## config.mk

```make
export PLATFORM = asap7
export DESIGN_NAME = mem_stage_sequencer
export DESIGN_NICKNAME = d
export VERILOG_FILES = /design/src/rtl/mem_stage_sequencer.sv
export SDC_FILE = /design/constraint.sdc
export NUM_CORES = 1
export LEC_CHECK = 0
export BUFFER_PORTS_ARGS = -buffer_cell BUFx4_ASAP7_75t_R
export CAP_MARGIN = 25
export CORE_MARGIN = 1
export CORE_UTILIZATION = 40
export CORNER = TC
export DETAILED_ROUTE_END_ITERATION = 6
export PLACE_DENSITY = 0.71
export REMOVE_ABC_BUFFERS = 1
export SKIP_CTS_REPAIR_TIMING = 1
export SYNTH_ARGS = -nofsm -noshare
export SYNTH_HDL_FRONTEND = slang
export SYNTH_SLANG_ARGS = --single-unit
```

## constraint.sdc

```tcl
# times in ps, capacitances in fF
create_clock -name clk -period 280 [get_ports clk]
set_clock_uncertainty 5 [all_clocks]
set_input_delay 14 -clock clk [delete_from_list [all_inputs] [get_ports clk]]
set_output_delay 14 -clock clk [all_outputs]
set_load 5 [all_outputs]
```

## src/rtl/mem_stage_sequencer.sv

```systemverilog
// mem_stage_sequencer
//
// Purpose: multi-cycle sequencer for the MEM stage of the pipelined LC-3b.
// It takes the memory fields of the decoded control word held in EX/MEM and
// drives the data-cache port until every access of the instruction has
// completed. Single accesses (LDR, STR, LDB, STB, TRAP vector read) use one
// cache transaction. Indirect sequences (LDI, STI) first read a pointer and
// then access memory at that pointer. While an access is outstanding the
// upstream pipeline is stalled.
//
// Optional feature: define MEM_SEQ_STALL_CNT_EN to add the stall_cycles
// output, a saturating count of stalled cycles.
//
// Ports:
//   clk, rst          pipeline clock, synchronous active-high reset
//   valid, in_mem     EX/MEM holds a live instruction that needs memory
//   in_st             final access is a write
//   in_indirect       first access fetches a pointer (LDI/STI)
//   in_byte           final access is a byte store
//   addr, store_data  effective address and SR value from EX
//   dmem_*            data-cache request/response port
//   load_data         raw word forwarded to MEM/WB
//   mem_done          one-cycle completion pulse
//   stall             freezes if_id/id_ex/ex_mem and bubbles MEM/WB
//   stall_cycles      (MEM_SEQ_STALL_CNT_EN only) saturating stall counter

module mem_stage_sequencer #(
    parameter int ADDR_W = 16,
    parameter int DATA_W = 16
) (
    input  logic              clk,
    input  logic              rst,
    input  logic              valid,
    input  logic              in_mem,
    input  logic              in_st,
    input  logic              in_indirect,
    input  logic              in_byte,
    input  logic [ADDR_W-1:0] addr,
    input  logic [DATA_W-1:0] store_data,
    output logic [ADDR_W-1:0] dmem_address,
    output logic              dmem_read,
    output logic              dmem_write,
    output logic [1:0]        dmem_byte_enable,
    output logic [DATA_W-1:0] dmem_wdata,
    input  logic [DATA_W-1:0] dmem_rdata,
    input  logic              dmem_resp,
    output logic [DATA_W-1:0] load_data,
    output logic              mem_done,
    output logic              stall
`ifdef MEM_SEQ_STALL_CNT_EN
    ,
    output logic [31:0]       stall_cycles
`endif
);

    typedef enum logic [1:0] {
        IDLE,
        ACC1,
        ACC2,
        DONE
    } state_t;

    state_t            state;
    logic              st_q;
    logic              ind_q;
    logic [DATA_W-1:0] store_data_q;

    // Word accesses always go to the even byte of the word.
    function automatic logic [ADDR_W-1:0] word_align(input logic [ADDR_W-1:0] a);
        return {a[ADDR_W-1:1], 1'b0};
    endfunction

    // Stall the detection cycle in IDLE so the instruction stays in EX/MEM,
    // and every cycle a request is outstanding. DONE lets the pipeline move.
    assign stall = ((state == IDLE) && valid && in_mem) ||
                   (state == ACC1) || (state == ACC2);

    // Sequencer FSM. All cache request signals are registered so they are
    // glitch-free and stay constant for the whole life of a request.
    // dmem_read/dmem_write are only ever set as a complementary pair.
    always_ff @(posedge clk) begin
        if (rst) begin
            state            <= IDLE;
            st_q             <= 1'b0;
            ind_q            <= 1'b0;
            store_data_q     <= '0;
            dmem_address     <= '0;
            dmem_read        <= 1'b0;
            dmem_write       <= 1'b0;
            dmem_byte_enable <= 2'b00;
            dmem_wdata       <= '0;
            load_data        <= '0;
            mem_done         <= 1'b0;
        end else begin
            mem_done <= 1'b0;
            case (state)
                IDLE: begin
                    if (valid && in_mem) begin
                        st_q         <= in_st;
                        ind_q        <= in_indirect;
                        store_data_q <= store_data;
                        state        <= ACC1;
                        if (in_indirect) begin
                            // Pointer fetch is always a word read, even for STI.
                            dmem_read    <= 1'b1;
                            dmem_write   <= 1'b0;
                            dmem_address <= word_align(addr);
                        end else if (in_st) begin
                            dmem_read  <= 1'b0;
                            dmem_write <= 1'b1;
                            if (in_byte) begin
                                // Byte lane picked by addr[0]; data replicated
                                // to both lanes so either lane sees the byte.
                                dmem_address     <= addr;
                                dmem_byte_enable <= addr[0] ? 2'b10 : 2'b01;
                                dmem_wdata       <= DATA_W'({2{store_data[7:0]}});
                            end else begin
                                dmem_address     <= word_align(addr);
                                dmem_byte_enable <= 2'b11;
                                dmem_wdata       <= store_data;
                            end
                        end else begin
                            dmem_read    <= 1'b1;
                            dmem_write   <= 1'b0;
                            dmem_address <= word_align(addr);
                        end
                    end
                end

                ACC1: begin
                    if (dmem_resp) begin
                        if (ind_q) begin
                            // Second access of LDI/STI goes to the fetched pointer.
                            dmem_address <= word_align(ADDR_W'(dmem_rdata));
                            dmem_read    <= ~st_q;
                            dmem_write   <= st_q;
                            if (st_q) begin
                                dmem_byte_enable <= 2'b11;
                                dmem_wdata       <= store_data_q;
                            end
                            state <= ACC2;
                        end else begin
                            if (dmem_read) begin
                                load_data <= dmem_rdata;
                            end
                            dmem_read  <= 1'b0;
                            dmem_write <= 1'b0;
                            mem_done   <= 1'b1;
                            state      <= DONE;
                        end
                    end
                end

                ACC2: begin
                    if (dmem_resp) begin
                        if (dmem_read) begin
                            load_data <= dmem_rdata;
                        end
                        dmem_read  <= 1'b0;
                        dmem_write <= 1'b0;
                        mem_done   <= 1'b1;
                        state      <= DONE;
                    end
                end

                // The finished instruction is still in EX/MEM this cycle, so
                // return to IDLE without looking at valid.
                DONE: begin
                    state <= IDLE;
                end

                default: begin
                    state <= IDLE;
                end
            endcase
        end
    end

`ifdef MEM_SEQ_STALL_CNT_EN
    // Saturating count of stalled cycles, for performance monitoring.
    always_ff @(posedge clk) begin
        if (rst) begin
            stall_cycles <= '0;
        end else if (stall && (stall_cycles != 32'hFFFF_FFFF)) begin
            stall_cycles <= stall_cycles + 32'd1;
        end
    end
`endif

endmodule

```

-- Word level (Yosys, flattened, before mapping)
Cells that the tools add are included.
- bits of input ports: 56
- logic and storage cells: 89
- flip-flop bits (word level): 73
- output and inout port bits: 54
- bitwise gates (word level): 1
- eq/ne operators: 11
- multiplexer cells: 51
- reductions and logical operators: 15
- operators by type and width (operator ; count):
    16-bit two-way mux ; 14
    16-bit one-hot mux with 2 select lines ; 3
    2-bit two-way mux ; 11
    1-bit two-way mux ; 18
    2-bit inequality test, second input constant ; 7
    4-bit AND reduction ; 3
    2-bit one-hot mux with 4 select lines ; 1
    7-bit AND reduction ; 1
    1-bit one-hot mux with 3 select lines ; 2
    2-bit equality test, second input constant ; 2
    2-bit one-hot mux with 2 select lines ; 1
    2-bit nonzero test ; 2
    1-bit logical AND ; 3
    3-bit AND reduction ; 1
    3-bit nonzero test ; 1
    2-bit by 1-bit equality test with 1-bit output, second input constant ; 1
    2-bit logical NOT ; 1
    1-bit logical OR ; 2
    2-bit by 1-bit inequality test with 1-bit output, second input constant ; 1
    1-bit one-hot mux with 2 select lines ; 1
    2-bit AND reduction ; 1
    1-bit inverter ; 1

-- Longest topological paths before layout
Gate-level depths: netlist of run 1.
- word-level depth: 6
- mapped depth: 6
- gate-level depth less buffers: 4

-- Least setup slack after synthesis of run 1
OpenSTA, ideal clock, no wires.
- kind: reg2reg
- start point: register state[0]
- end point: register load_data[10]
- data arrival time: 231.0 ps
- library setup time: 20.2 ps
- required time: 254.8 ps
- setup slack: 23.8 ps
- stages on the path, launching flop included: 7
- clock period less this slack: 256.2 ps
- path buffers: 2
- cell sequence: DFFHQNx1 -> INVx2 -> OR3x1 -> BUFx4f -> AOI21x1 -> BUFx6f -> OA211x2
- longest elaborated chain between the ends: 3
- elaborated cells on any way between the ends: 8
- classes of those cells: 5 x eq/ne; 1 x mux; 2 x reduce/logical
- ends and longest elaborated chain (item ; line ; source):
    start, declared ; 63 ; state_t state;
    start signal, assigned ; 83 ; state <= IDLE;
    start signal, assigned ; 102 ; state <= ACC1;
    start signal, assigned ; 141 ; state <= ACC2;
    2-bit by 1-bit equality test with 1-bit output / 2-bit equality test (equally long branches) ; 96 ; case (state)
    2-bit inequality test (no line) / 2-bit nonzero test (equally long branches) ; - ;
    4-bit AND reduction (no line) ; - ;
    end signal, assigned ; 144 ; load_data <= dmem_rdata;
    end signal, assigned ; 157 ; load_data <= dmem_rdata;
    end, declared ; 47 ; output logic [DATA_W-1:0] load_data,
Several ways; a longest one is shown, not always the timed one.
A chain may end at the register's enable or synchronous reset.

-- Worst setup path after layout of run 1
- start point: register state[1]
- end point: register load_data[11]
The elaborated chain is that of the path after synthesis.

==> results of run 1 <==
## cell type report
cell class	instances	area, sq um
well taps	88	2.57
repair buffers	175	17.2
flip-flops and latches	73	21.3
clock buffers	15	1.62
clock inverters	1	0.0729
fillers	722	67.0
inverters	78	3.48
multi-input cells	246	30.4
## worst max-delay path, cell delays in order (launching register included)
cell	delay [ps]
DFFHQNx2	73
BUFx3	26
INVx3	11
OR4x2	57
BUFx6f	31
AO211x2	27
OA211x2	35
## path summary, 6_finish.rpt
path | from | endpoint | slack [ps] | depth (start not counted)
max | state[1] | load_data[11] | 4 | 6
max reg2reg | state[1] | load_data[11] | 4 | 6
min reg2reg | dmem_byte_enable[0] | dmem_byte_enable[0] | 64 | 2
min | store_data[10] | store_data_q[10] | 3 | 3
## layout by cell type, fill, tap and decap left out, types with 2 or more instances in the layout
master and instances:
OR3x1 4, BUFx4 118, AO21x2 10, DFFHQNx1 72
INVx3 2, BUFx3 25, OA211x2 68, OA31x2 18
OA21x2 2, NOR2x1 17, OR4x1 3, BUFx2 31
NAND2x1 5, AO21x1 14, BUFx6f 9, INVx1 74
AND4x1 2, OAI21x1 2, AND3x1 18, OR5x1 2
AO221x1 23, AO211x2 16, AND2x2 13, BUFx4f 5
INVx2 3, OR2x2 19, AOI21x1 2
## flip-flops by register name, summed over array words and instances (netlist names), 2 cells and up
name and cells:
state 2, dmem_address 16, store_data_q 16, dmem_byte_enable 2, load_data 16, dmem_wdata 16
## per-stage QoR
| stage | util | setup TNS, ps |
|---|---|---|
| 3_5_place_dp | 0.497 | 0 |
| 4_1_cts | 0.508 | -28.2 |
| 5_1_grt | 0.534 | -0.642 |
| 6_report | 0.534 | 0 |
| 2_1_floorplan | - | -10071 |
| 3_3_place_gp | 0.497 | 0 |
## power groups by stage
stage	Clock, mW	Sequential (mW)	Combinational [mW]
5_1_grt	0.217	0.347	0.229
4_1_cts	0.208	0.346	0.203
2_1_floorplan	0	0.361	0.123
3_3_place_gp	0	0.358	0.201
3_5_place_dp	0	0.359	0.203
6_report	0.207	0.345	0.221
## layer usage
layer  global-route usage  vias to the layer above  wire [um]
M2                  0.182                     2452        513
M3                  0.161                      372        685
M4                 0.0184                      109        134
M6                      0                        0          0
M7                      0                        -          0
M1                      -                     1844          -
M5                 0.0458                        0         91
## cell families (layout without fill, tap and decap cells)
kind of cell,Yosys count,in the layout,share of synthesized area
compound gates,158,158,0.379
flops,73,73,0.362
simple gates,88,88,0.135
buf+inv,121,269,0.124
==> metrics.csv, run 1 <==
stage,metric,value,unit
power_and_ir_drop,p_switching,223,uW
sta,finalHoldViolCount,0,
drt,detail_route.wl_per_cell,2.11,um
sta,setup_viol,0,
sta,fmax,3620,MHz
synth,synth.largest_area_cell,DFFHQNx1,
finish,final_nets,639,
power_and_ir_drop,combPwrFrac,0.285,
floorplanning,die-area,200,sq um
power_and_ir_drop,ir_drop,2630,uV
power_and_ir_drop,switching_share,0.288,
drt,drt_iter0_markers,171,
finish,drive_above_1_share,0.590,
clock_tree,h-tree-depth,3,
grt,track_usage,0.0832,
clock_tree,cts_tree,built,
synth,yosysMostFrequentCell,INVx1,
clock_tree,numCtsBuffers,9,
placement,port_buffers,109,
grt,grt_start_max_net_pins,52,
critical_path,crit_fanout,15,
synth,synth_common_cells,"75 x INVx1, 73 x DFFHQNx1, 68 x OA211x2",
drt,dr.pass1.iters,4,
floorplanning,start_util,0.409,
flow_run,cap_violations,0,
synth,ys_types,30,
sta,tightestPinTransition,107,ps
placement,post-place-ws,14.6,ps
finish,fin_cells,676,
finish,syn_to_final_growth,30.4,%
drt,remaining_drc_errors,0,
grt,grt_overflow,0,
floorplanning,fp.dieH,14.1,um
power_and_ir_drop,p_per_area,10100,nW/um^2
synth,async_flop_share,0,
sta,finalCriticalPeriod,276,ps
sta,period_share,0.987,
drt,num_vias,4777,
floorplanning,rows,44,
synth,synth_area_leaders,"DFFHQNx1 36%, OA211x2 13%, OA31x2 6.7%, AO211x2 6.3%, AO221x1 5.7%",
clock_tree,clock_path_buffers,2,
drt,ant_nets,0,
critical_path,endpoint_kind,flip-flop,
placement,dpl.hpwl,983,um
sta,slew_violations,0,
power_and_ir_drop,clkPwrFrac,0.268,
floorplanning,core-area,144,sq um
clock_tree,clk-insertion-delay-late,62,ps
power_and_ir_drop,intPower,550,uW
power_and_ir_drop,seqPwrFrac,0.447,
placement,placed_cell_area,71.4,sq um
drt,routed_via_density,7.07,
synth,synthesis.area,58.8,sq um
grt,grt_pass1_vias,4335,
critical_path,crit_arrival,330,ps
finish,antenna_cells,0,
sta,slew-limit-headroom,0.664,
synth,postSynthAreaPerCell,0.134,sq um
synth,ys_seq_area_frac,0.362,
placement,placedCellCount,619,
synth,yosysWarnings,1,
floorplanning,die_w,14.1,um
power_and_ir_drop,p_leak,77.1,nW
drt,routed_wl,1420,um
hold_path,hold_class,in2reg,
clock_tree,clk_pin_slew_worst_paths,22,ps
finish,fin_area,76.7,sq um
floorplanning,num_io_pins,110,
placement,gp_congestion,0.528,
synth,synth_ff_type,DFFHQNx1,
clock_tree,root_buffer,BUFx4,
outcome,status,"complete, no violations",
synth,ys_seq_elements,73,
synth,synth_top_area_share,0.362,
synth,synthCells,440,
critical_path,crit_type,reg2reg,
critical_path,required,333,ps
sta,setup_slack,3.72,ps
clock_tree,cts_sinks,73,
sta,hold_slack,2.61,ps
critical_path,cp-start-kind,flip-flop,
grt,grt_pass1_wl,2100,um
power_and_ir_drop,p_total,773,uW
Power figures use the tool's default switching activity.
==> run 2: changes to the inputs <==
- PLACE_DENSITY: 0.71 -> 0.74
==> metrics.csv, run 2 (synthesis results as in run 1) <==
stage,metric,value,unit
drt,routed_via_density,7.24,
sta,setup_slack,5.12,ps
sta,fin_tns_setup,0,ps
critical_path,slowest_stage,DFFHQNx1,
finish,syn_to_final_growth,27.5,%
critical_path,required,261,ps
critical_path,path_cells,AND3x4 -> AND2x6 -> OR3x1 -> BUFx6f,
power_and_ir_drop,ir_drop,2710,uV
clock_tree,clk-insertion-delay-late,62,ps
floorplanning,num_io_pins,110,
outcome,status,"complete, no violations",
finish,fin_cells,659,
sta,slew_violations,0,
flow_run,cap_violations,0,
placement,placedCellCount,617,
grt,grt_start_max_net_pins,71,
placement,gp_congestion,0.537,
placement,placed_cell_area,71.0,sq um
power_and_ir_drop,switching_share,0.287,
sta,finalCriticalPeriod,275,ps
grt,track_usage,0.0859,
critical_path,endpoint_kind,primary output,
drt,ant_nets,0,
sta,setup_viol,0,
clock_tree,root_buffer,BUFx4,
power_and_ir_drop,p_per_area,9920,nW/um^2
critical_path,cp-start-kind,flip-flop,
drt,num_vias,4774,
finish,post-route-util,0.522,
placement,port_buffers,109,
drt,remaining_drc_errors,0,
floorplanning,fp.dieH,14.1,um
power_and_ir_drop,p_leak,74.5,nW
finish,final_cell_mix,"117 x BUFx4, 75 x INVx1, 73 x DFFHQNx1",
hold_path,hold_class,in2reg,
power_and_ir_drop,combPwrFrac,0.288,
placement,dpl.hpwl,984,um
sta,period_share,0.982,
grt,grt_pass1_wl,2160,um
clock_tree,numCtsBuffers,9,
critical_path,crit_arrival,256,ps
finish,fillCellCount,724,
finish,drive_above_1_share,0.573,
finish,final_nets,625,
clock_tree,h-tree-depth,3,
drt,drt_iter0_markers,222,
floorplanning,start_util,0.409,
drt,routed_wl,1410,um
critical_path,cpPeakStageDelay,71,ps
finish,final_common_cell,BUFx4,
power_and_ir_drop,p_switching,214,uW
floorplanning,rows,44,
finish,antenna_cells,0,
finish,fin_area,75.0,sq um
sta,finalHoldViolCount,0,
grt,grt_pass1_vias,4492,
floorplanning,die-area,200,sq um
placement,post-place-ws,22.2,ps
sta,slew-limit-headroom,0.705,
critical_path,crit_type,reg2out,
drt,detail_route.wl_per_cell,2.14,um
clock_tree,clock_path_buffers,2,
clock_tree,cts_tree,built,
drt,dr.pass1.iters,4,
power_and_ir_drop,seqPwrFrac,0.463,
power_and_ir_drop,intPower,530,uW
clock_tree,cts_sinks,73,
sta,fmax,3640,MHz
critical_path,crit_fanout,4,
floorplanning,die_w,14.1,um
clock_tree,clk_pin_slew_worst_paths,23,ps
grt,grt_overflow,0,
floorplanning,core-area,144,sq um
sta,tightestPinTransition,94.5,ps
power_and_ir_drop,clkPwrFrac,0.249,
-- run 2: per-stage QoR --
| step | power [mW] | hold WS, ps |
|---|---|---|
| after global routing | 0.764 | 0.0372 |
| after detailed placement | 0.559 | 53.6 |
| after global placement | 0.556 | 53.2 |
| after floorplan | 0.484 | 3.71 |
| after CTS | 0.733 | -15.3 |
| final | 0.744 | 2.55 |
-- run 2: layout make-up --
type                    instances  area [sq um]  area share
well taps                      88          2.57      0.0342
clock buffers                  13          1.39      0.0185
multi-input cells             247          30.6       0.408
flip-flops and latches         73          21.3       0.284
inverters                      78          3.47      0.0462
repair buffers                160          15.7       0.209
-- run 2: critical path, delay by kind of cell, from the launching register on --
family,cells,cell delay (ps)
AND/OR/NAND/NOR,3,99
flip-flops,1,71
buffers and inverters,1,22
-- run 2: final timing paths --
| kind | startpoint | endpoint | slack [ps] | depth (start not counted) |
|---|---|---|---|---|
| min reg2reg | dmem_byte_enable[1] | dmem_byte_enable[1] | 64 | 2 |
| min | rst | mem_done | 3 | 3 |
| max | state[1] | stall | 5 | 4 |
| max reg2reg | state[1] | dmem_address[12] | 11 | 5 |
-- run 2: power by group through the flow --
stage               combinational [mW]  sequential (mW)  clock (mW)
detailed placement               0.202            0.357           0
floorplan                        0.123            0.361           0
CTS                              0.202            0.345       0.186
global route                     0.223            0.346       0.195
global placement                 0.199            0.357           0
finish                           0.214            0.345       0.186
-- run 2: routing by layer --
| layer | part of all wire | routed length [um] | GRT usage |
|---|---|---|---|
| M2 | 0.36 | 504 | 0.186 |
| M3 | 0.49 | 696 | 0.175 |
| M4 | 0.098 | 138 | 0.0227 |
| M5 | 0.050 | 70 | 0.0340 |
| M6 | 0 | 0 | 0 |
| M7 | 0 | 0 | 0 |
==> run 3: changes to the inputs <==
- CORE_ASPECT_RATIO: not set -> 0.6
==> metrics.csv, run 3 (synthesis results as in run 1) <==
stage,metric,value,unit
drt,remaining_drc_errors,0,
critical_path,crit_start,state[1],
clock_tree,h-tree-depth,3,
critical_path,endpoint_kind,flip-flop,
finish,final_common_cell,BUFx4,
outcome,status,"complete, but fails checks",
floorplanning,die_w,17.7,um
finish,fillCellCount,707,
critical_path,regToRegSetupSlack,-8,ps
grt,track_usage,0.0857,
sta,setup_slack,-7.90,ps
critical_path,crit_type,reg2reg,
sta,finalCriticalPeriod,288,ps
finish,multiInputGateArea,30.5,sq um
floorplanning,start_util,0.411,
floorplanning,die-area,201,sq um
critical_path,crit_fanout,13,
sta,fmax,3470,MHz
drt,routed_wl,1460,um
drt,ant_nets,0,
grt,grt_overflow,0,
floorplanning,core-area,143,sq um
placement,gp_congestion,0.562,
drt,drt_iter0_markers,161,
clock_tree,root_buffer,BUFx4,
hold_path,hold_class,in2reg,
critical_path,required,333,ps
sta,setup_viol,13,
finish,post-route-util,0.540,
critical_path,slowest_stage,DFFHQNx1,
clock_tree,clock_path_buffers,2,
critical_path,r2r-end,dmem_address[11],
finish,antenna_cells,0,
finish,ff_latch_area,21.3,sq um
floorplanning,fp.dieH,11.4,um
sta,fin_tns_setup,-60.3,ps
drt,routed_via_density,7.42,
grt,grt_pass1_vias,4421,
grt,grt_pass1_wl,2180,um
critical_path,cp-start-kind,flip-flop,
finish,drive_above_1_share,0.594,
flow_run,cap_violations,0,
clock_tree,clk_pin_slew_worst_paths,24,ps
clock_tree,cts_sinks,73,
floorplanning,num_io_pins,110,
power_and_ir_drop,p_leak,78.5,nW
sta,finalHoldViolCount,0,
clock_tree,clk-insertion-delay-late,64,ps
sta,rsz0062_at_grt,true,
placement,port_buffers,109,
critical_path,path_cells,AND3x1 -> NAND2x1 -> BUFx3 -> AO221x1 -> OA211x2,
critical_path,r2r_start,state[1],
clock_tree,numCtsBuffers,9,
floorplanning,rows,34,
finish,final_cell_mix,"117 x BUFx4, 74 x INVx1, 72 x DFFHQNx1",
drt,dr.pass1.iters,5,
critical_path,endpoint,dmem_address[11],
clock_tree,cts_tree,built,
drt,detail_route.wl_per_cell,2.19,um
placement,dpl.hpwl,1010,um
critical_path,crit_arrival,341,ps
sta,tightestPinTransition,99.1,ps
grt,grt_util_m4,0.0352,
sta,period_share,1.03,
sta,slew-limit-headroom,0.690,
outcome,violations,setup timing,
power_and_ir_drop,ir_drop,3580,uV
grt,use_m2,0.204,
grt,m3_usage,0.153,
critical_path,rr_worst_depth,5,
finish,final_nets,650,
sta,slew_violations,0,
grt,grt_busiest_layer,M2,
drt,num_vias,4940,
critical_path,cpPeakStageDelay,72,ps
finish,syn_to_final_growth,31.4,%
grt,grt_start_max_net_pins,71,
power_and_ir_drop,p_per_area,10700,nW/um^2
## run 3: layer usage
| metal | up-vias | share of wire | routed length, um |
|---|---|---|---|
| M3 | 395 | 0.44 | 645 |
| M2 | 2586 | 0.39 | 573 |
| M7 | - | 0 | 0 |
| M4 | 91 | 0.12 | 175 |
| M6 | 0 | 0 | 0 |
| M1 | 1866 | - | - |
| M5 | 2 | 0.045 | 66 |
## run 3: cell type report
cell class | count | area share
Inverter | 78 | 0.0451
Clock buffer | 11 | 0.0232
Timing Repair Buffer | 185 | 0.232
Clock inverter | 4 | 0.00471
Sequential cell | 73 | 0.275
Tap cell | 68 | 0.0256
Multi-Input combinational cell | 247 | 0.394
## run 3: metrics by stage
stage	instances	total power [mW]	hold slack, ps	instance area, sq um	worst slack [ps]
6_report	666	0.825	1.82	77.3	-7.90
2_1_floorplan	397	0.484	3.71	55.0	-187
4_1_cts	610	0.806	-19.4	72.6	-48.8
3_3_place_gp	595	0.558	53.1	70.4	6.84
5_1_grt	666	0.847	0.468	77.3	-11.3
3_5_place_dp	595	0.560	53.2	70.4	3.18
## run 3: worst max-delay path: cells and delay by family (launching register included)
kind	cells	cell delay [ps]
AOI/OAI and AO/OA	2	70
and+or+nand+nor	2	87
buffers and inverters	1	44
DFF	1	72
## run 3: worst min-delay path by stage
stage / cells past startpoint / startpoint / slack, ps / endpoint
after floorplan: 1 / rst / 4 / mem_done
after global placement: 2 / store_data[12] / 53 / store_data_q[12]
after detailed placement: 2 / store_data[12] / 53 / store_data_q[12]
after CTS: 2 / store_data[12] / -19 / store_data_q[12]
after global routing: 3 / dmem_rdata[6] / 0.5 / load_data[6]
final: 3 / rst / 2 / mem_done
## run 3: power breakdown
part           switching (mW)  leakage, nW  total [mW]  internal [mW]
logic                   0.109         59.3       0.225          0.116
registers             0.00899         16.3       0.344          0.335
clock network           0.120         2.94       0.257          0.136
